The PDK used here is ASAP7 with modified .lib files: the timing, capacitance and power values were changed, while the .lef, .gds and wire RC files are unchanged. All results below are for the modified .lib, and differ from what the original PDK gives.

--- config.mk ---
export PLATFORM = asap7
export DESIGN_NAME = wb_set_assoc_cache
export DESIGN_NICKNAME = d
export VERILOG_FILES = /design/src/rtl/wb_set_assoc_cache.sv
export SDC_FILE = /design/constraint.sdc
export NUM_CORES = 2
export LEC_CHECK = 0
export BUFFER_PORTS_ARGS = -buffer_cell BUFx2_ASAP7_75t_R
export CAP_MARGIN = 20
export CORE_ASPECT_RATIO = 0.75
export CORE_MARGIN = 1
export CORE_UTILIZATION = 45
export CORNER = WC
export CTS_BUF_LIST = BUFx2_ASAP7_75t_R
export CTS_CLUSTER_DIAMETER = 15
export CTS_CLUSTER_SIZE = 16
export DETAILED_ROUTE_END_ITERATION = 8
export SLEW_MARGIN = 15
export SYNTH_ARGS = -nofsm -noshare
export SYNTH_HDL_FRONTEND = slang
export SYNTH_SLANG_ARGS = --single-unit
export WC_NLDM_LIB_FILES = /design/modified/asap7sc7p5t_AO_RVT_SS_nldm_211120.lib /design/modified/asap7sc7p5t_INVBUF_RVT_SS_nldm_220122.lib /design/modified/asap7sc7p5t_OA_RVT_SS_nldm_211120.lib /design/modified/asap7sc7p5t_SIMPLE_RVT_SS_nldm_211120.lib /design/modified/asap7sc7p5t_SEQ_RVT_SS_nldm_220123.lib
--- constraint.sdc ---
# times in ps, capacitances in fF
create_clock -name clk -period 2200 [get_ports clk]
set_input_delay 330 -clock clk [delete_from_list [all_inputs] [get_ports clk]]
set_output_delay 330 -clock clk [all_outputs]
set_load 10 [all_outputs]
--- src/rtl/wb_set_assoc_cache.sv ---
`default_nettype none
// ============================================================================
// Module      : wb_set_assoc_cache
// Description : Write-back, write-allocate N-way set-associative data cache,
//               one 32-bit word per line, with dirty tracking, victim
//               write-back, explicit flush, hit/miss counters and memory
//               error propagation.
// Revision    : 1.0 - initial release
// ============================================================================
module wb_set_assoc_cache #(
    parameter int WAYS       = 2,
    parameter int SETS       = 16,
    parameter int ADDR_WIDTH = 32
) (
    input  logic                  clk,
    input  logic                  reset,
    input  logic                  core_req_i,
    input  logic [ADDR_WIDTH-1:0] core_addr_i,
    input  logic                  core_we_i,
    input  logic [3:0]            core_be_i,
    input  logic [31:0]           core_wdata_i,
    output logic                  core_gnt_o,
    output logic                  core_rvalid_o,
    output logic [31:0]           core_rdata_o,
    output logic                  core_error_o,
    input  logic                  flush_i,
    output logic                  flush_done_o,
    output logic                  mem_req_o,
    output logic [ADDR_WIDTH-1:0] mem_addr_o,
    output logic                  mem_we_o,
    output logic [3:0]            mem_be_o,
    output logic [31:0]           mem_wdata_o,
    input  logic [31:0]           mem_rdata_i,
    input  logic                  mem_gnt_i,
    input  logic                  mem_rvalid_i,
    input  logic                  mem_error_i,
    output logic [31:0]           hit_count_o,
    output logic [31:0]           miss_count_o
);
    localparam int C_IDX_W = $clog2(SETS);
    localparam int C_TAG_W = ADDR_WIDTH - 2 - C_IDX_W;
    localparam int C_WAY_W = (WAYS > 1) ? $clog2(WAYS) : 1;

    typedef enum logic [3:0] {
        S_IDLE, S_LOOKUP, S_WB_REQ, S_WB_WAIT, S_FILL_REQ, S_FILL_WAIT,
        S_RESP, S_FLUSH_SCAN, S_FLUSH_WB_REQ, S_FLUSH_WB_WAIT
    } state_t;

    // Line storage: valid/dirty per way, tag and data per way, round-robin pointer per set
    logic [WAYS-1:0]    r_valid [SETS];
    logic [WAYS-1:0]    r_dirty [SETS];
    logic [C_TAG_W-1:0] r_tag   [SETS][WAYS];
    logic [31:0]        r_data  [SETS][WAYS];
    logic [C_WAY_W-1:0] r_rr    [SETS];

    state_t                r_state;
    logic                  r_flush_pend;
    logic [ADDR_WIDTH-3:0] r_word;
    logic                  r_we;
    logic [3:0]            r_be;
    logic [31:0]           r_wdata;
    logic                  r_hit;
    logic [C_WAY_W-1:0]    r_way;
    logic [C_IDX_W-1:0]    r_fset;
    logic [C_WAY_W-1:0]    r_fway;

    logic [C_IDX_W-1:0] w_idx;
    logic [C_TAG_W-1:0] w_tag;
    logic [C_IDX_W-1:0] w_ridx;
    logic               w_hit;
    logic [C_WAY_W-1:0] w_hit_way;
    logic               w_inv_found;
    logic [C_WAY_W-1:0] w_inv_way;
    logic [C_WAY_W-1:0] w_vic_way;
    logic               w_flush_last;
    logic               w_unused_addr_bits;

    assign w_idx              = core_addr_i[2 +: C_IDX_W];
    assign w_tag              = core_addr_i[ADDR_WIDTH-1 -: C_TAG_W];
    assign w_ridx             = r_word[0 +: C_IDX_W];
    assign w_unused_addr_bits = ^core_addr_i[1:0];
    assign w_vic_way          = w_inv_found ? w_inv_way : r_rr[w_idx];
    assign w_flush_last       = (r_fset == C_IDX_W'(SETS - 1)) && (r_fway == C_WAY_W'(WAYS - 1));

    assign core_gnt_o = core_req_i && (r_state == S_IDLE) && !r_flush_pend;
    assign mem_be_o   = mem_req_o ? 4'hF : 4'h0;

    function automatic logic [31:0] f_merge(input logic [31:0] old_w, input logic [31:0] new_w,
                                            input logic [3:0] be);
        f_merge = old_w;
        for (int b = 0; b < 4; b++) begin
            if (be[b]) f_merge[8*b +: 8] = new_w[8*b +: 8];
        end
    endfunction

    // Tag compare of the incoming address; also picks the lowest invalid way for a miss
    always_comb begin
        w_hit       = 1'b0;
        w_hit_way   = '0;
        w_inv_found = 1'b0;
        w_inv_way   = '0;
        for (int w = 0; w < WAYS; w++) begin
            if (!w_hit && r_valid[w_idx][w] && (r_tag[w_idx][w] == w_tag)) begin
                w_hit     = 1'b1;
                w_hit_way = C_WAY_W'(w);
            end
            if (!w_inv_found && !r_valid[w_idx][w]) begin
                w_inv_found = 1'b1;
                w_inv_way   = C_WAY_W'(w);
            end
        end
    end

    // Controller: lookup, victim write-back, fill, flush walk and all registered outputs
    always_ff @(posedge clk) begin
        if (reset) begin
            r_state       <= S_IDLE;
            r_flush_pend  <= 1'b0;
            r_word        <= '0;
            r_we          <= 1'b0;
            r_be          <= '0;
            r_wdata       <= '0;
            r_hit         <= 1'b0;
            r_way         <= '0;
            r_fset        <= '0;
            r_fway        <= '0;
            core_rvalid_o <= 1'b0;
            core_rdata_o  <= '0;
            core_error_o  <= 1'b0;
            flush_done_o  <= 1'b0;
            mem_req_o     <= 1'b0;
            mem_addr_o    <= '0;
            mem_we_o      <= 1'b0;
            mem_wdata_o   <= '0;
            hit_count_o   <= '0;
            miss_count_o  <= '0;
            for (int s = 0; s < SETS; s++) begin
                r_valid[s] <= '0;
                r_dirty[s] <= '0;
                r_rr[s]    <= '0;
            end
        end else begin
            core_rvalid_o <= 1'b0;
            core_error_o  <= 1'b0;
            flush_done_o  <= 1'b0;
            // A flush arriving while a core request is in progress waits its turn
            if (flush_i && (r_state inside {S_LOOKUP, S_WB_REQ, S_WB_WAIT, S_FILL_REQ,
                                            S_FILL_WAIT, S_RESP})) begin
                r_flush_pend <= 1'b1;
            end
            case (r_state)
                S_IDLE: begin
                    if (core_gnt_o) begin
                        r_word  <= core_addr_i[ADDR_WIDTH-1:2];
                        r_we    <= core_we_i;
                        r_be    <= core_be_i;
                        r_wdata <= core_wdata_i;
                        r_hit   <= w_hit;
                        r_way   <= w_hit ? w_hit_way : w_vic_way;
                        if (flush_i) r_flush_pend <= 1'b1;
                        // Hits are serviced at the grant edge so the response lands in LOOKUP
                        if (w_hit) begin
                            core_rvalid_o <= 1'b1;
                            hit_count_o   <= hit_count_o + 32'd1;
                            if (core_we_i) begin
                                r_data[w_idx][w_hit_way]  <= f_merge(r_data[w_idx][w_hit_way],
                                                                     core_wdata_i, core_be_i);
                                r_dirty[w_idx][w_hit_way] <= 1'b1;
                            end else begin
                                core_rdata_o <= r_data[w_idx][w_hit_way];
                            end
                        end
                        r_state <= S_LOOKUP;
                    end else if (flush_i || r_flush_pend) begin
                        r_flush_pend <= 1'b0;
                        r_fset       <= '0;
                        r_fway       <= '0;
                        r_state      <= S_FLUSH_SCAN;
                    end
                end
                S_LOOKUP: begin
                    if (r_hit) begin
                        r_state <= S_IDLE;
                    end else begin
                        miss_count_o <= miss_count_o + 32'd1;
                        mem_req_o    <= 1'b1;
                        if (r_valid[w_ridx][r_way] && r_dirty[w_ridx][r_way]) begin
                            mem_we_o    <= 1'b1;
                            mem_addr_o  <= {r_tag[w_ridx][r_way], w_ridx, 2'b00};
                            mem_wdata_o <= r_data[w_ridx][r_way];
                            r_state     <= S_WB_REQ;
                        end else begin
                            mem_we_o   <= 1'b0;
                            mem_addr_o <= {r_word, 2'b00};
                            r_state    <= S_FILL_REQ;
                        end
                    end
                end
                S_WB_REQ: begin
                    if (mem_gnt_i) begin
                        mem_req_o <= 1'b0;
                        r_state   <= S_WB_WAIT;
                    end
                end
                S_WB_WAIT: begin
                    // Victim is dropped even if its write-back reported an error
                    if (mem_rvalid_i) begin
                        r_valid[w_ridx][r_way] <= 1'b0;
                        r_dirty[w_ridx][r_way] <= 1'b0;
                        mem_req_o              <= 1'b1;
                        mem_we_o               <= 1'b0;
                        mem_addr_o             <= {r_word, 2'b00};
                        r_state                <= S_FILL_REQ;
                    end
                end
                S_FILL_REQ: begin
                    if (mem_gnt_i) begin
                        mem_req_o <= 1'b0;
                        r_state   <= S_FILL_WAIT;
                    end
                end
                S_FILL_WAIT: begin
                    if (mem_rvalid_i) begin
                        core_rvalid_o <= 1'b1;
                        core_error_o  <= mem_error_i;
                        if (mem_error_i) begin
                            r_valid[w_ridx][r_way] <= 1'b0;
                            r_dirty[w_ridx][r_way] <= 1'b0;
                        end else begin
                            r_valid[w_ridx][r_way] <= 1'b1;
                            r_dirty[w_ridx][r_way] <= r_we;
                            r_tag[w_ridx][r_way]   <= r_word[ADDR_WIDTH-3 -: C_TAG_W];
                            r_data[w_ridx][r_way]  <= r_we ? f_merge(mem_rdata_i, r_wdata, r_be)
                                                           : mem_rdata_i;
                            r_rr[w_ridx]           <= (r_rr[w_ridx] == C_WAY_W'(WAYS - 1)) ? '0
                                                      : r_rr[w_ridx] + C_WAY_W'(1);
                            if (!r_we) core_rdata_o <= mem_rdata_i;
                        end
                        r_state <= S_RESP;
                    end
                end
                S_RESP: begin
                    r_state <= S_IDLE;
                end
                S_FLUSH_SCAN, S_FLUSH_WB_WAIT: begin
                    if ((r_state == S_FLUSH_SCAN) && r_dirty[r_fset][r_fway]) begin
                        mem_req_o   <= 1'b1;
                        mem_we_o    <= 1'b1;
                        mem_addr_o  <= {r_tag[r_fset][r_fway], r_fset, 2'b00};
                        mem_wdata_o <= r_data[r_fset][r_fway];
                        r_state     <= S_FLUSH_WB_REQ;
                    end else if ((r_state == S_FLUSH_SCAN) || mem_rvalid_i) begin
                        r_valid[r_fset][r_fway] <= 1'b0;
                        r_dirty[r_fset][r_fway] <= 1'b0;
                        if (w_flush_last) begin
                            flush_done_o <= 1'b1;
                            r_state      <= S_IDLE;
                        end else begin
                            if (r_fway == C_WAY_W'(WAYS - 1)) begin
                                r_fway <= '0;
                                r_fset <= r_fset + C_IDX_W'(1);
                            end else begin
                                r_fway <= r_fway + C_WAY_W'(1);
                            end
                            r_state <= S_FLUSH_SCAN;
                        end
                    end
                end
                S_FLUSH_WB_REQ: begin
                    if (mem_gnt_i) begin
                        mem_req_o <= 1'b0;
                        r_state   <= S_FLUSH_WB_WAIT;
                    end
                end
                default: r_state <= S_IDLE;
            endcase
        end
    end
endmodule
`default_nettype wire
--- asap7_excerpts/config.mk ---
# Excerpt of asap7/config.mk
# The design's config.mk overrides what is set with ?=.
export DONT_USE_CELLS          = *x1p*_ASAP7* *xp*_ASAP7*
export DONT_USE_CELLS          += SDF* ICG*
export IO_PLACER_H             ?= M4
export IO_PLACER_V             ?= M5
export MIN_ROUTING_LAYER       ?= M2
export MIN_CLK_ROUTING_LAYER   ?= M4
export MAX_ROUTING_LAYER       ?= M7
--- asap7_excerpts/tech.lef ---
# Excerpt of asap7/lef/asap7_tech_1x_201209.lef
LAYER M2
  TYPE ROUTING ;
  DIRECTION HORIZONTAL ;
  WIDTH 0.018 ;
  PITCH 0.045 0.036 ;
END M2
LAYER M3
  TYPE ROUTING ;
  DIRECTION VERTICAL ;
  PITCH 0.036 ;
  WIDTH 0.018 ;
END M3
LAYER M4
  TYPE ROUTING ;
  DIRECTION HORIZONTAL ;
  PITCH 0.048 ;
  WIDTH 0.024 ;
END M4
LAYER M5
  TYPE ROUTING ;
  DIRECTION VERTICAL ;
  PITCH 0.048 ;
  WIDTH 0.024 ;
END M5
LAYER M6
  TYPE ROUTING ;
  DIRECTION HORIZONTAL ;
  PITCH 0.064 ;
  WIDTH 0.032 ;
END M6
LAYER M7
  TYPE ROUTING ;
  DIRECTION VERTICAL ;
  PITCH 0.064 ;
  WIDTH 0.032 ;
  TYPE ROUTING ;
  DIRECTION VERTICAL ;
END M7
# Excerpt of asap7/lef/asap7sc7p5t_28_R_1x_220121a.lef
SITE asap7sc7p5t
  CLASS CORE ;
  SIZE 0.054 BY 0.270 ;
END asap7sc7p5t
--- asap7_excerpts/setRC.tcl ---
# Excerpt of asap7/setRC.tcl
# kohm/um and fF/um, for estimates until the routed wires are extracted.
set_layer_rc -layer M2 -resistance 4.62311E-02 -capacitance 1.84542E-01
set_layer_rc -layer M3 -resistance 3.63251E-02 -capacitance 1.53955E-01
set_layer_rc -layer M4 -resistance 2.03083E-02 -capacitance 1.89434E-01
set_layer_rc -layer M5 -resistance 1.93005E-02 -capacitance 1.71593E-01
set_layer_rc -layer M6 -resistance 1.18619E-02 -capacitance 1.76146E-01
set_layer_rc -layer M7 -resistance 1.25311E-02 -capacitance 1.47030E-01
set_wire_rc -signal -resistance 3.23151E-02 -capacitance 1.73323E-01
set_wire_rc -clock -resistance 5.13971E-02 -capacitance 1.44549E-01
--- asap7_excerpts/modified/cells.lib ---
/* Modified .lib (not the original ASAP7 values) */
/* An excerpt, not the whole library; the values are the modified ones that the flow read. It holds,
   for a selection of cell families, the type with the most total area after synthesis. Some cells
   of the worst setup path after layout are included. Delay tables are given for some arcs of that
   path, cut to the rows and columns near its slews and loads. Where several tables fit an arc's
   edges, the slowest sets its delay; tables that set no delay on this path are left out. The other
   tables are samples, cut to their first index points. All files have the units and conditions of
   the first. Everything else is left out. */
/* /design/modified/asap7sc7p5t_AO_RVT_SS_nldm_211120.lib (modified) */
library (asap7sc7p5t_AO_RVT_SS_nldm_211120) {
  delay_model : table_lookup;
  capacitive_load_unit (1,ff);
  leakage_power_unit : "1pW";
  time_unit : "1ps";
  voltage_unit : "1V";
  nom_voltage : 0.63;
  lu_table_template (delay_template_7x7_x1) {
    variable_1 : input_net_transition;
    variable_2 : total_output_net_capacitance;
  }
  cell (AO21x1_ASAP7_75t_R) {
    area : 0.08748;
    leakage_power () {
      value : 1515.79;
    }
    pin (Y) {
      direction : output;
      function : "(A1 * A2) + (B)";
      max_capacitance : 46.08;
      timing () {
        related_pin : "B";
        timing_sense : positive_unate;
        timing_type : combinational;
        when : "(!A1 * A2)";
        cell_rise (delay_template_7x7_x1) {
          index_1 ("20, 40");
          index_2 ("0.72, 1.44");
          values ( \
            "19.2528, 23.0436", \
            "23.6211, 27.4658" \
          );
        }
      }
    }
    pin (A1) {
      direction : input;
      capacitance : 0.591682;
      rise_capacitance : 0.591682;
      fall_capacitance : 0.583119;
    }
    pin (A2) {
      direction : input;
      capacitance : 0.60749;
      rise_capacitance : 0.607216;
      fall_capacitance : 0.60749;
    }
    pin (B) {
      direction : input;
      capacitance : 0.608512;
      rise_capacitance : 0.604142;
      fall_capacitance : 0.608512;
    }
  }
}
/* /design/modified/asap7sc7p5t_INVBUF_RVT_SS_nldm_220122.lib (modified) */
library (asap7sc7p5t_INVBUF_RVT_SS_nldm_211120) {
  lu_table_template (delay_template_7x7_x1) {
    variable_1 : input_net_transition;
    variable_2 : total_output_net_capacitance;
  }
  cell (BUFx2_ASAP7_75t_R) {
    area : 0.0729;
    leakage_power () {
      value : 2187.64;
    }
    pin (Y) {
      direction : output;
      function : "A";
      max_capacitance : 92.16;
    }
    pin (A) {
      direction : input;
      capacitance : 0.39507;
      rise_capacitance : 0.39507;
      fall_capacitance : 0.394973;
    }
  }
  cell (BUFx6f_ASAP7_75t_R) {
    area : 0.1458;
    pin (Y) {
      direction : output;
      function : "A";
      max_capacitance : 184.32;
      timing () {
        related_pin : "A";
        timing_sense : positive_unate;
        timing_type : combinational;
        cell_rise (delay_template_7x7_x1) {
          index_1 ("20, 40, 80, 160");
          index_2 ("23.04, 46.08, 92.16");
          values ( \
            "52.6581, 79.3992, 132.563", \
            "59.7759, 86.4901, 139.647", \
            "70.0737, 96.8433, 149.935", \
            "84.6862, 111.401, 164.452" \
          );
        }
      }
    }
    pin (A) {
      direction : input;
      capacitance : 0.873007;
      rise_capacitance : 0.873007;
      fall_capacitance : 0.872056;
    }
  }
  cell (INVx1_ASAP7_75t_R) {
    area : 0.04374;
    leakage_power () {
      value : 438.438;
    }
    pin (Y) {
      direction : output;
      function : "!A";
      max_capacitance : 46.08;
      timing () {
        related_pin : "A";
        timing_sense : negative_unate;
        timing_type : combinational;
        cell_rise (delay_template_7x7_x1) {
          index_1 ("5, 10");
          index_2 ("0.72, 1.44");
          values ( \
            "5.46482, 8.04282", \
            "6.43803, 9.03381" \
          );
        }
      }
    }
    pin (A) {
      direction : input;
      capacitance : 0.463013;
      rise_capacitance : 0.463013;
      fall_capacitance : 0.46249;
    }
  }
}
/* /design/modified/asap7sc7p5t_OA_RVT_SS_nldm_211120.lib (modified) */
library (asap7sc7p5t_OA_RVT_SS_nldm_211120) {
  lu_table_template (delay_template_7x7_x1) {
    variable_1 : input_net_transition;
    variable_2 : total_output_net_capacitance;
  }
  power_lut_template (power_template_7x7_x1) {
    variable_1 : input_transition_time;
    variable_2 : total_output_net_capacitance;
  }
  cell (OA211x2_ASAP7_75t_R) {
    area : 0.11664;
    leakage_power () {
      value : 1369.28;
    }
    pin (Y) {
      direction : output;
      function : "(A1 * B * C) + (A2 * B * C)";
      max_capacitance : 92.16;
      internal_power () {
        related_pin : "C";
        when : "(!A1 * A2 * B)";
        rise_power (power_template_7x7_x1) {
          index_1 ("5, 10, 20");
          index_2 ("1.44, 2.88, 5.76");
          values ( \
            "0.158624, 0.162781, 0.168692", \
            "0.157879, 0.162048, 0.168013", \
            "0.156565, 0.161065, 0.166947" \
          );
        }
      }
    }
    pin (A1) {
      direction : input;
      capacitance : 0.502295;
      rise_capacitance : 0.49956;
      fall_capacitance : 0.502295;
    }
    pin (A2) {
      direction : input;
      capacitance : 0.534357;
      rise_capacitance : 0.534357;
      fall_capacitance : 0.533858;
    }
    pin (B) {
      direction : input;
      capacitance : 0.405086;
      rise_capacitance : 0.405086;
      fall_capacitance : 0.399528;
    }
    pin (C) {
      direction : input;
      capacitance : 0.416423;
      rise_capacitance : 0.416423;
      fall_capacitance : 0.408779;
    }
  }
  cell (OA21x2_ASAP7_75t_R) {
    area : 0.10206;
    pin (Y) {
      direction : output;
      function : "(A1 * B) + (A2 * B)";
      max_capacitance : 92.16;
      timing () {
        related_pin : "A2";
        timing_sense : positive_unate;
        timing_type : combinational;
        cell_fall (delay_template_7x7_x1) {
          index_1 ("160, 320");
          index_2 ("1.44, 2.88");
          values ( \
            "40.2028, 43.5132", \
            "50.5245, 54.1788" \
          );
        }
      }
    }
    pin (A1) {
      direction : input;
      capacitance : 0.569436;
      rise_capacitance : 0.564247;
      fall_capacitance : 0.569436;
    }
    pin (A2) {
      direction : input;
      capacitance : 0.602646;
      rise_capacitance : 0.602646;
      fall_capacitance : 0.601781;
    }
    pin (B) {
      direction : input;
      capacitance : 0.590085;
      rise_capacitance : 0.590085;
      fall_capacitance : 0.583357;
    }
  }
}
/* /design/modified/asap7sc7p5t_SIMPLE_RVT_SS_nldm_211120.lib (modified) */
library (asap7sc7p5t_SIMPLE_RVT_SS_nldm_211120) {
  lu_table_template (delay_template_7x7_x1) {
    variable_1 : input_net_transition;
    variable_2 : total_output_net_capacitance;
  }
  power_lut_template (power_template_7x7_x1) {
    variable_1 : input_transition_time;
    variable_2 : total_output_net_capacitance;
  }
  cell (AND3x1_ASAP7_75t_R) {
    area : 0.08748;
    leakage_power () {
      value : 1733.97;
    }
    pin (Y) {
      direction : output;
      function : "(A * B * C)";
      max_capacitance : 46.08;
    }
    pin (A) {
      direction : input;
      capacitance : 0.488315;
      rise_capacitance : 0.486871;
      fall_capacitance : 0.488315;
    }
    pin (B) {
      direction : input;
      capacitance : 0.454908;
      rise_capacitance : 0.454908;
      fall_capacitance : 0.446766;
    }
    pin (C) {
      direction : input;
      capacitance : 0.454205;
      rise_capacitance : 0.454205;
      fall_capacitance : 0.444489;
    }
  }
  cell (AND4x1_ASAP7_75t_R) {
    area : 0.10206;
    pin (Y) {
      direction : output;
      function : "(A * B * C * D)";
      max_capacitance : 46.08;
      timing () {
        related_pin : "A";
        timing_sense : positive_unate;
        timing_type : combinational;
        cell_rise (delay_template_7x7_x1) {
          index_1 ("20, 40");
          index_2 ("2.88, 5.76, 11.52, 23.04");
          values ( \
            "61.2538, 81.2129, 119.271, 194.538", \
            "66.9897, 87.0436, 125.107, 200.388" \
          );
        }
      }
    }
    pin (A) {
      direction : input;
      capacitance : 0.492224;
      rise_capacitance : 0.491639;
      fall_capacitance : 0.492224;
    }
    pin (B) {
      direction : input;
      capacitance : 0.454737;
      rise_capacitance : 0.454737;
      fall_capacitance : 0.446897;
    }
    pin (C) {
      direction : input;
      capacitance : 0.451505;
      rise_capacitance : 0.451505;
      fall_capacitance : 0.442302;
    }
    pin (D) {
      direction : input;
      capacitance : 0.468568;
      rise_capacitance : 0.468568;
      fall_capacitance : 0.458174;
    }
  }
  cell (NAND2x1_ASAP7_75t_R) {
    area : 0.08748;
    leakage_power () {
      value : 1091.29;
    }
    pin (Y) {
      direction : output;
      function : "(!A) + (!B)";
      max_capacitance : 46.08;
      internal_power () {
        related_pin : "B";
        rise_power (power_template_7x7_x1) {
          index_1 ("5, 10, 20");
          index_2 ("0.72, 1.44");
          values ( \
            "0.182704, 0.188419", \
            "0.1752, 0.182356", \
            "0.169374, 0.173233" \
          );
        }
      }
    }
    pin (A) {
      direction : input;
      capacitance : 0.804662;
      rise_capacitance : 0.804662;
      fall_capacitance : 0.776405;
    }
    pin (B) {
      direction : input;
      capacitance : 0.804266;
      rise_capacitance : 0.804186;
      fall_capacitance : 0.804266;
    }
  }
  cell (NAND3x1_ASAP7_75t_R) {
    area : 0.16038;
    pin (Y) {
      direction : output;
      function : "(!A) + (!B) + (!C)";
      max_capacitance : 46.08;
      timing () {
        related_pin : "A";
        timing_sense : negative_unate;
        timing_type : combinational;
        cell_fall (delay_template_7x7_x1) {
          index_1 ("40, 80, 160, 320");
          index_2 ("11.52, 23.04, 46.08");
          values ( \
            "43.3092, 75.1046, 138.403", \
            "51.3961, 82.9933, 145.882", \
            "67.1501, 99.5123, 162.646", \
            "87.7664, 130.296, 197.019" \
          );
        }
      }
    }
    pin (A) {
      direction : input;
      capacitance : 1.04861;
      rise_capacitance : 1.04765;
      fall_capacitance : 1.04861;
    }
    pin (B) {
      direction : input;
      capacitance : 1.01887;
      rise_capacitance : 1.01887;
      fall_capacitance : 0.980716;
    }
    pin (C) {
      direction : input;
      capacitance : 0.973774;
      rise_capacitance : 0.973774;
      fall_capacitance : 0.928151;
    }
  }
  cell (NOR2x1_ASAP7_75t_R) {
    area : 0.08748;
    leakage_power () {
      value : 1041.45;
    }
    pin (Y) {
      direction : output;
      function : "(!A * !B)";
      max_capacitance : 46.08;
      timing () {
        related_pin : "A";
        timing_sense : negative_unate;
        timing_type : combinational;
        cell_rise (delay_template_7x7_x1) {
          index_1 ("5, 10");
          index_2 ("0.72, 1.44");
          values ( \
            "8.64571, 11.5288", \
            "9.65762, 12.5621" \
          );
        }
      }
    }
    pin (A) {
      direction : input;
      capacitance : 0.987215;
      rise_capacitance : 0.958747;
      fall_capacitance : 0.987215;
    }
    pin (B) {
      direction : input;
      capacitance : 1.00344;
      rise_capacitance : 1.00344;
      fall_capacitance : 1.00163;
    }
  }
  cell (OR3x1_ASAP7_75t_R) {
    area : 0.08748;
    leakage_power () {
      value : 793.148;
    }
    pin (Y) {
      direction : output;
      function : "(A) + (B) + (C)";
      max_capacitance : 46.08;
    }
    pin (A) {
      direction : input;
      capacitance : 0.455819;
      rise_capacitance : 0.455819;
      fall_capacitance : 0.455204;
    }
    pin (B) {
      direction : input;
      capacitance : 0.424049;
      rise_capacitance : 0.418576;
      fall_capacitance : 0.424049;
    }
    pin (C) {
      direction : input;
      capacitance : 0.424482;
      rise_capacitance : 0.417067;
      fall_capacitance : 0.424482;
    }
  }
  cell (OR4x1_ASAP7_75t_R) {
    area : 0.10206;
    pin (Y) {
      direction : output;
      function : "(A) + (B) + (C) + (D)";
      max_capacitance : 46.08;
      timing () {
        related_pin : "C";
        timing_sense : positive_unate;
        timing_type : combinational;
        cell_rise (delay_template_7x7_x1) {
          index_1 ("20, 40");
          index_2 ("0.72, 1.44, 2.88");
          values ( \
            "19.617, 23.3272, 30.4438", \
            "24.316, 28.0384, 35.1724" \
          );
        }
      }
    }
    pin (A) {
      direction : input;
      capacitance : 0.45981;
      rise_capacitance : 0.45981;
      fall_capacitance : 0.457471;
    }
    pin (B) {
      direction : input;
      capacitance : 0.4232;
      rise_capacitance : 0.417889;
      fall_capacitance : 0.4232;
    }
    pin (C) {
      direction : input;
      capacitance : 0.419858;
      rise_capacitance : 0.413296;
      fall_capacitance : 0.419858;
    }
    pin (D) {
      direction : input;
      capacitance : 0.435705;
      rise_capacitance : 0.427692;
      fall_capacitance : 0.435705;
    }
  }
  cell (TIELOx1_ASAP7_75t_R) {
    area : 0.04374;
    leakage_power () {
      value : 1.57306;
    }
    pin (L) {
      direction : output;
      function : "0";
    }
  }
  cell (XNOR2x2_ASAP7_75t_R) {
    area : 0.16038;
    leakage_power () {
      value : 2656.77;
    }
    pin (Y) {
      direction : output;
      function : "(A * B) + (!A * !B)";
      max_capacitance : 92.16;
      timing () {
        related_pin : "A";
        timing_sense : positive_unate;
        timing_type : combinational;
        when : "B";
        cell_rise (delay_template_7x7_x1) {
          index_1 ("5, 10");
          index_2 ("1.44, 2.88");
          values ( \
            "29.9701, 35.5011", \
            "31.2139, 36.7468" \
          );
        }
      }
    }
    pin (A) {
      direction : input;
      capacitance : 0.920235;
      rise_capacitance : 0.919405;
      fall_capacitance : 0.920235;
    }
    pin (B) {
      direction : input;
      capacitance : 0.875967;
      rise_capacitance : 0.875967;
      fall_capacitance : 0.789121;
    }
  }
}
/* /design/modified/asap7sc7p5t_SEQ_RVT_SS_nldm_220123.lib (modified) */
library (asap7sc7p5t_SEQ_RVT_SS_nldm_220123) {
  lu_table_template (delay_template_7x7) {
    variable_1 : input_net_transition;
    variable_2 : total_output_net_capacitance;
  }
  power_lut_template (passive_power_template_7x1) {
    variable_1 : input_transition_time;
  }
  cell (DFFHQNx1_ASAP7_75t_R) {
    area : 0.2916;
    leakage_power () {
      value : 2266.73;
    }
    pin (QN) {
      direction : output;
      function : "IQN";
      max_capacitance : 46.08;
      timing () {
        related_pin : "CLK";
        timing_sense : non_unate;
        timing_type : rising_edge;
        cell_rise (delay_template_7x7) {
          index_1 ("5, 10");
          index_2 ("0.72, 1.44, 2.88");
          values ( \
            "37.8914, 42.0941, 48.9757", \
            "38.8853, 43.0851, 49.97" \
          );
        }
      }
    }
    pin (CLK) {
      direction : input;
      capacitance : 0.513634;
      rise_capacitance : 0.513552;
      fall_capacitance : 0.513634;
      internal_power () {
        when : "(!D * !QN)";
        fall_power (passive_power_template_7x1) {
          index_1 ("5, 10, 20");
          values ( \
            "0.532536, 0.530055, 0.52522" \
          );
        }
      }
    }
    pin (D) {
      direction : input;
      capacitance : 0.603435;
      rise_capacitance : 0.603435;
      fall_capacitance : 0.596456;
    }
    ff (IQN,IQNN) {
      clocked_on : "CLK";
      next_state : "!D";
    }
  }
}
(results with the modified .lib)
### The excerpt's cells in the synthesized netlist

Cells by type
* DFFHQNx1: number 2186, area 637.438 sq um
* NAND2x1: number 3504, area 306.530 sq um
* OA211x2: number 2544, area 296.732 sq um
* OA21x2: number 1775, area 181.156 sq um
* BUFx2: number 1945, area 141.790 sq um
* AO21x1: number 1519, area 132.882 sq um
* OR3x1: number 1211, area 105.938 sq um
* INVx1: number 1562, area 68.322 sq um
* AND3x1: number 773, area 67.622 sq um
* NOR2x1: number 312, area 27.294 sq um
* OR4x1: number 80, area 8.165 sq um
* AND4x1: number 54, area 5.511 sq um
* NAND3x1: number 29, area 4.651 sq um
* XNOR2x2: number 28, area 4.491 sq um
* BUFx6f: number 29, area 4.228 sq um
* TIELOx1: number 1, area 0.044 sq um
* other types (34): number 2274, area 255.471 sq um
* total: number 19826, area 2248.265 sq um

### Cell delays on the worst setup path of the routed design

With extracted wires. A load is pins plus wire; the timer also models wire resistance, so a delay can differ from the table's value at that load.

* path type: input-to-reg
* arrival at the input port: 330.0 ps

Arc by arc
* BUFx8: arc A->Y, transitions rise->rise, input wire delay 0.2 ps, input transition 0.7 ps, fanout 36, output load 37.87 fF, arc delay 56.6 ps, arrival at the output 386.8 ps
* BUFx6f: arc A->Y, transitions rise->rise, input wire delay 14.9 ps, input transition 101.5 ps, fanout 52, output load 43.58 fF, arc delay 76.1 ps, arrival at the output 477.8 ps
* BUFx6f: arc A->Y, transitions rise->rise, input wire delay 6.0 ps, input transition 136.3 ps, fanout 47, output load 44.49 fF, arc delay 93.5 ps, arrival at the output 577.3 ps
* BUFx6f: arc A->Y, transitions rise->rise, input wire delay 2.7 ps, input transition 136.1 ps, fanout 64, output load 55.72 fF, arc delay 88.8 ps, arrival at the output 668.8 ps
* AND2x2: arc A->Y, transitions rise->rise, input wire delay 66.2 ps, input transition 255.2 ps, fanout 1, output load 0.92 fF, arc delay 62.7 ps, arrival at the output 797.7 ps
* AO21x1: arc B->Y, transitions rise->rise, input wire delay 0.1 ps, input transition 22.1 ps, fanout 1, output load 0.48 fF, arc delay 18.4 ps, arrival at the output 816.3 ps
* AO22x1: arc A2->Y, transitions rise->rise, input wire delay 0.0 ps, input transition 12.8 ps, fanout 2, output load 1.71 fF, arc delay 31.6 ps, arrival at the output 847.9 ps
* OR4x1: arc C->Y, transitions rise->rise, input wire delay 0.1 ps, input transition 28.4 ps, fanout 2, output load 1.36 fF, arc delay 24.9 ps, arrival at the output 872.8 ps
* AND2x2: arc B->Y, transitions rise->rise, input wire delay 0.0 ps, input transition 21.7 ps, fanout 2, output load 3.28 fF, arc delay 40.9 ps, arrival at the output 913.8 ps
* AND4x1: arc D->Y, transitions rise->rise, input wire delay 0.9 ps, input transition 32.4 ps, fanout 1, output load 0.61 fF, arc delay 48.5 ps, arrival at the output 963.2 ps
* AND4x1: arc A->Y, transitions rise->rise, input wire delay 0.0 ps, input transition 21.9 ps, fanout 3, output load 6.41 fF, arc delay 84.5 ps, arrival at the output 1047.8 ps
* AND4x1: arc C->Y, transitions rise->rise, input wire delay 3.8 ps, input transition 108.2 ps, fanout 2, output load 1.83 fF, arc delay 71.5 ps, arrival at the output 1123.0 ps
* AO21x2: arc A2->Y, transitions rise->rise, input wire delay 0.1 ps, input transition 41.0 ps, fanout 4, output load 7.00 fF, arc delay 45.3 ps, arrival at the output 1168.4 ps
* BUFx6f: arc A->Y, transitions rise->rise, input wire delay 2.9 ps, input transition 47.4 ps, fanout 38, output load 37.87 fF, arc delay 74.0 ps, arrival at the output 1245.2 ps
* BUFx6f: arc A->Y, transitions rise->rise, input wire delay 6.4 ps, input transition 113.7 ps, fanout 46, output load 45.85 fF, arc delay 83.7 ps, arrival at the output 1335.3 ps
* NAND3x1: arc A->Y, transitions rise->fall, input wire delay 18.5 ps, input transition 150.7 ps, fanout 18, output load 29.17 fF, arc delay 111.4 ps, arrival at the output 1465.2 ps
* OA21x2: arc A2->Y, transitions fall->fall, input wire delay 4.3 ps, input transition 196.7 ps, fanout 1, output load 0.64 fF, arc delay 40.7 ps, arrival at the output 1510.2 ps

* data arrival time: 1510.2 ps
* required time: 2490.6 ps
* setup slack: 980.3 ps

(results with the modified .lib)
==> impl_metrics.sql <==
INSERT INTO impl_metrics (metric_group, metric, value, unit) VALUES
('worst_hold_path', 'min-delay-start', 'hit_count_o[4]$_SDFFE_PP0P_', ''),
('final_layout', 'layout_common_cells', '3504 x NAND2x1_ASAP7_75t_R, 2544 x OA211x2_ASAP7_75t_R, 2177 x DFFHQNx1_ASAP7_75t_R', ''),
('global_routing', 'grt_overflow_total', '0', ''),
('route', 'drt_first_iter_violations', '5114', ''),
('sta', 'timing_max_transition_violations_final', '0', ''),
('sta', 'unrepaired_setup_endpoints_after_global_routing', 'false', ''),
('global_routing', 'grt_use_total', '0.1839', ''),
('final_layout', 'final_cells', '19342', ''),
('sta', 'finalSetupTns', '0', 'ps'),
('sta', 'clock.fmax', '819.9', 'MHz'),
('global_routing', 'via_count_of_the_first_global_routing_pass', '152282', ''),
('sta', 'worst_hold_slack', '43.69', 'ps'),
('clock_tree', 'clkLatencyLatePin', '330', 'ps'),
('synthesis', 'post-synth-top-area-cell', 'DFFHQNx1_ASAP7_75t_R', ''),
('clock_tree', 'clkSinkCount', '2186', ''),
('route', 'route.detailed.vias_per_inst', '10.08', ''),
('global_routing', 'maximum_number_of_pins_on_one_net_before_global_route_repair', '96', ''),
('route', 'wl_per_cell', '4.421', 'µm'),
('clock_tree', 'cts.reportedPaths.clkPinSlew', '102', 'ps'),
('synthesis', 'post_synthesis_sequential_element_count', '2186', ''),
('power', 'p_sw_frac', '0.3489', ''),
('placed_design', 'placement.io_buffers', '273', ''),
('power', 'internal-power', '1996', 'µW'),
('sta', 'finalSetupViolations', '0', ''),
('synthesis', 'synth-async-reset-ratio', '0', ''),
('clock_tree', 'cts_htree_levels', '4', ''),
('placed_design', 'pre_cts_ws', '721.3', 'ps'),
('sta', 'clock_skew', '51.83', 'ps'),
('sta', 'relative_max_transition_margin', '0.003768', ''),
('worst_setup_path', 'timing.rr.end', 'mem_wdata_o[29]$_SDFFE_PP0P_', ''),
('clock_tree', 'cts_tree', 'built', ''),
('global_routing', 'grt_first_pass_wirelength', '113200', 'µm'),
('clock_tree', 'cts_buffer_depth', '4', ''),
('clock_tree', 'tritoncts.num_buffers', '158', ''),
('synthesis', 'post-synth-top-area-fraction', '0.2835', ''),
('sta', 'report.final.hold_viol_count', '0', ''),
('worst_setup_path', 'start_kind', 'primary input', ''),
('power', 'seq_power_share', '0.412', ''),
('route', 'vias', '194973', ''),
('power', 'power.combinational.fraction', '0.447', ''),
('sta', 'min_period', '1220', 'ps'),
('worst_setup_path', 'timing.critical_path.arrival', '1510', 'ps'),
('final_layout', 'proportion_of_layout_cells_with_a_drive_suffix_above_1', '0.3370', ''),
('worst_setup_path', 'required', '2491', 'ps'),
('synthesis', 'post_synthesis_sequential_area_ratio', '0.2835', ''),
('clock_tree', 'ctsRootBufferMaster', 'BUFx2_ASAP7_75t_R', ''),
('power', 'vdd_ir_drop_max', '0.7563', 'mV'),
('worst_setup_path', 'reg2reg_slack', '1236', 'ps'),
('run_status', 'run_status', 'finished, final reports clean', ''),
('route', 'drt-pass1-iter-count', '7', ''),
('final_layout', 'mostFrequentLayoutCell', 'NAND2x1_ASAP7_75t_R', ''),
('power', 'total_leakage_power', '25.05', 'µW'),
('flow_run', 'cap_violations', '0', ''),
('final_layout', 'area.growth.synth_to_final', '-1.977', '%'),
('route', 'final_antenna_net_count', '0', ''),
('final_layout', 'final_nets', '18635', ''),
('route', 'drc', '0', ''),
('floorplanning', 'die_h', '63.21', 'µm'),
('floorplanning', 'ios', '278', ''),
('floorplanning', 'core_area', '4976', 'µm²'),
('placed_design', 'cell_count_post_placement', '19117', ''),
('worst_hold_path', 'hold_depth', '1', ''),
('route', 'finalWirelength', '85520', 'µm'),
('synthesis', 'ys_warn_count', '1', ''),
('placed_design', 'dp_hpwl', '51550', 'µm'),
('power', 'power.net_switching', '1083', 'µW'),
('worst_hold_path', 'endpoint_worst_hold', 'hit_count_o[4]$_SDFFE_PP0P_', ''),
('sta', 'timing.final.crit_share', '0.5544', ''),
('floorplanning', 'dieWidth', '83.62', 'µm'),
('synthesis', 'synthFlopType', 'DFFHQNx1_ASAP7_75t_R', ''),
('synthesis', 'synth_top_cells_by_area', 'DFFHQNx1_ASAP7_75t_R 28%, NAND2x1_ASAP7_75t_R 14%, OA211x2_ASAP7_75t_R 13%, OA21x2_ASAP7_75t_R 8.1%, BUFx2_ASAP7_75t_R 6.3%', '');
worst max path at each step:
stage / startpoint / to / slack (ps) / depth (start not counted)
floorplan: core_addr_i[2] / r_data[9][15]$_DFFE_PP_ / 1240 / 18
global placement: core_addr_i[3] / r_data[7][13]$_DFFE_PP_ / 730 / 16
detailed placement: core_addr_i[3] / r_data[11][21]$_DFFE_PP_ / 721 / 17
CTS: core_addr_i[3] / r_data[11][15]$_DFFE_PP_ / 1063 / 17
global route: core_addr_i[3] / r_data[12][20]$_DFFE_PP_ / 1052 / 16
finish: core_addr_i[3] / r_data[7][12]$_DFFE_PP_ / 980 / 17
registers in the layout, summed over array words and instances, names as in the netlist, 4 cells and up, named ones only:
signal and flops:
r_data 1024, r_tag 832, r_valid 32, r_state 4
mem_addr_o 30, r_wdata 32, r_dirty 32, r_word 30
r_be 4, r_rr 16, miss_count_o 32, core_rdata_o 32
hit_count_o 32, r_fset 4, mem_wdata_o 32
worst max-delay path, stage by stage:
cell and delay (ps):
BUFx8_ASAP7_75t_R 57, BUFx6f_ASAP7_75t_R 76, BUFx6f_ASAP7_75t_R 93, BUFx6f_ASAP7_75t_R 89
AND2x2_ASAP7_75t_R 63, AO21x1_ASAP7_75t_R 18, AO22x1_ASAP7_75t_R 32, OR4x1_ASAP7_75t_R 25
AND2x2_ASAP7_75t_R 41, AND4x1_ASAP7_75t_R 48, AND4x1_ASAP7_75t_R 85, AND4x1_ASAP7_75t_R 71
AO21x2_ASAP7_75t_R 45, BUFx6f_ASAP7_75t_R 74, BUFx6f_ASAP7_75t_R 84, NAND3x1_ASAP7_75t_R 111
OA21x2_ASAP7_75t_R 41
metrics by stage:
stage                     cell area, µm²  total power, µW
after CTS                           2199             3055
final                               2204             3103
after detailed placement            2186             2663
after floorplan                     2248             2453
after global routing                2204             3151
after global placement              2186             2660
repair_timing:
action,4_1_cts,5_1_grt
hold buffers,0,35
gates resized for setup,0,0
endpoints found under the setup margin,0,0
hold endpoints to repair,0,35
cell families (layout without fill, tap and decap cells):
logic type             count (synthesis)  after routing  synth area share
flip-flops                          2186           2186            0.2835
XOR/XNOR                              31             31          0.002218
other                                  1              2        0.00001946
buffers and inverters               3761           2482            0.1054
AND/OR/NAND/NOR                     6896           6896            0.2721
AO/OA/AOI/OAI                       6951           6951            0.3368
cell usage after synthesis, types with 5 or more instances:
master and instances:
AO221x1_ASAP7_75t_R 51, AND4x1_ASAP7_75t_R 54, BUFx3_ASAP7_75t_R 178, OA21x2_ASAP7_75t_R 1775, BUFx2_ASAP7_75t_R 1945, AO32x1_ASAP7_75t_R 46, AND5x1_ASAP7_75t_R 6, OA211x2_ASAP7_75t_R 2544
OR2x2_ASAP7_75t_R 136, OAI22x1_ASAP7_75t_R 39, AO21x1_ASAP7_75t_R 1519, AO31x2_ASAP7_75t_R 31, OR3x1_ASAP7_75t_R 1211, BUFx4f_ASAP7_75t_R 34, NOR2x1_ASAP7_75t_R 312, AO211x2_ASAP7_75t_R 9
AOI221x1_ASAP7_75t_R 17, BUFx12f_ASAP7_75t_R 11, NAND2x1_ASAP7_75t_R 3504, AOI21x1_ASAP7_75t_R 534, DFFHQNx1_ASAP7_75t_R 2186, NOR3x1_ASAP7_75t_R 29, AOI22x1_ASAP7_75t_R 17, XNOR2x2_ASAP7_75t_R 28
AO33x2_ASAP7_75t_R 5, BUFx6f_ASAP7_75t_R 29, AO22x1_ASAP7_75t_R 24, AND2x2_ASAP7_75t_R 710, OAI21x1_ASAP7_75t_R 235, AND3x1_ASAP7_75t_R 773, OA31x2_ASAP7_75t_R 32, NAND3x1_ASAP7_75t_R 29
OR5x1_ASAP7_75t_R 40, OR4x1_ASAP7_75t_R 80, OA33x2_ASAP7_75t_R 13, AOI211x1_ASAP7_75t_R 52, INVx1_ASAP7_75t_R 1562
power groups by stage:
stage          sequential (µW)  clock (µW)  combinational (µW)
2_1_floorplan             1300           0                1160
3_3_place_gp              1320           0                1340
3_5_place_dp              1320           0                1350
4_1_cts                   1280         430                1350
5_1_grt                   1280         458                1410
6_report                  1280         437                1390
cell type report:
type                       count  area [µm²]
fill                       26286        2772
multi-input combinational  13878        1374
sequential                  2186       637.7
timing repair buffer         738       86.53
inverter                    1563       69.01
tap                          794       23.15
clock buffer                 179       13.05
clock inverter                 2      0.3791
tie                            2     0.08748
per-layer routing:
metal	wire [µm]	GRT usage
M4	19250	0.1337
M7	42	0.0006873
M2	29460	0.4343
M5	1597	0.02160
M3	34960	0.3179
M6	206	0.002673
Note: power is estimated with default switching activity, not from simulation.
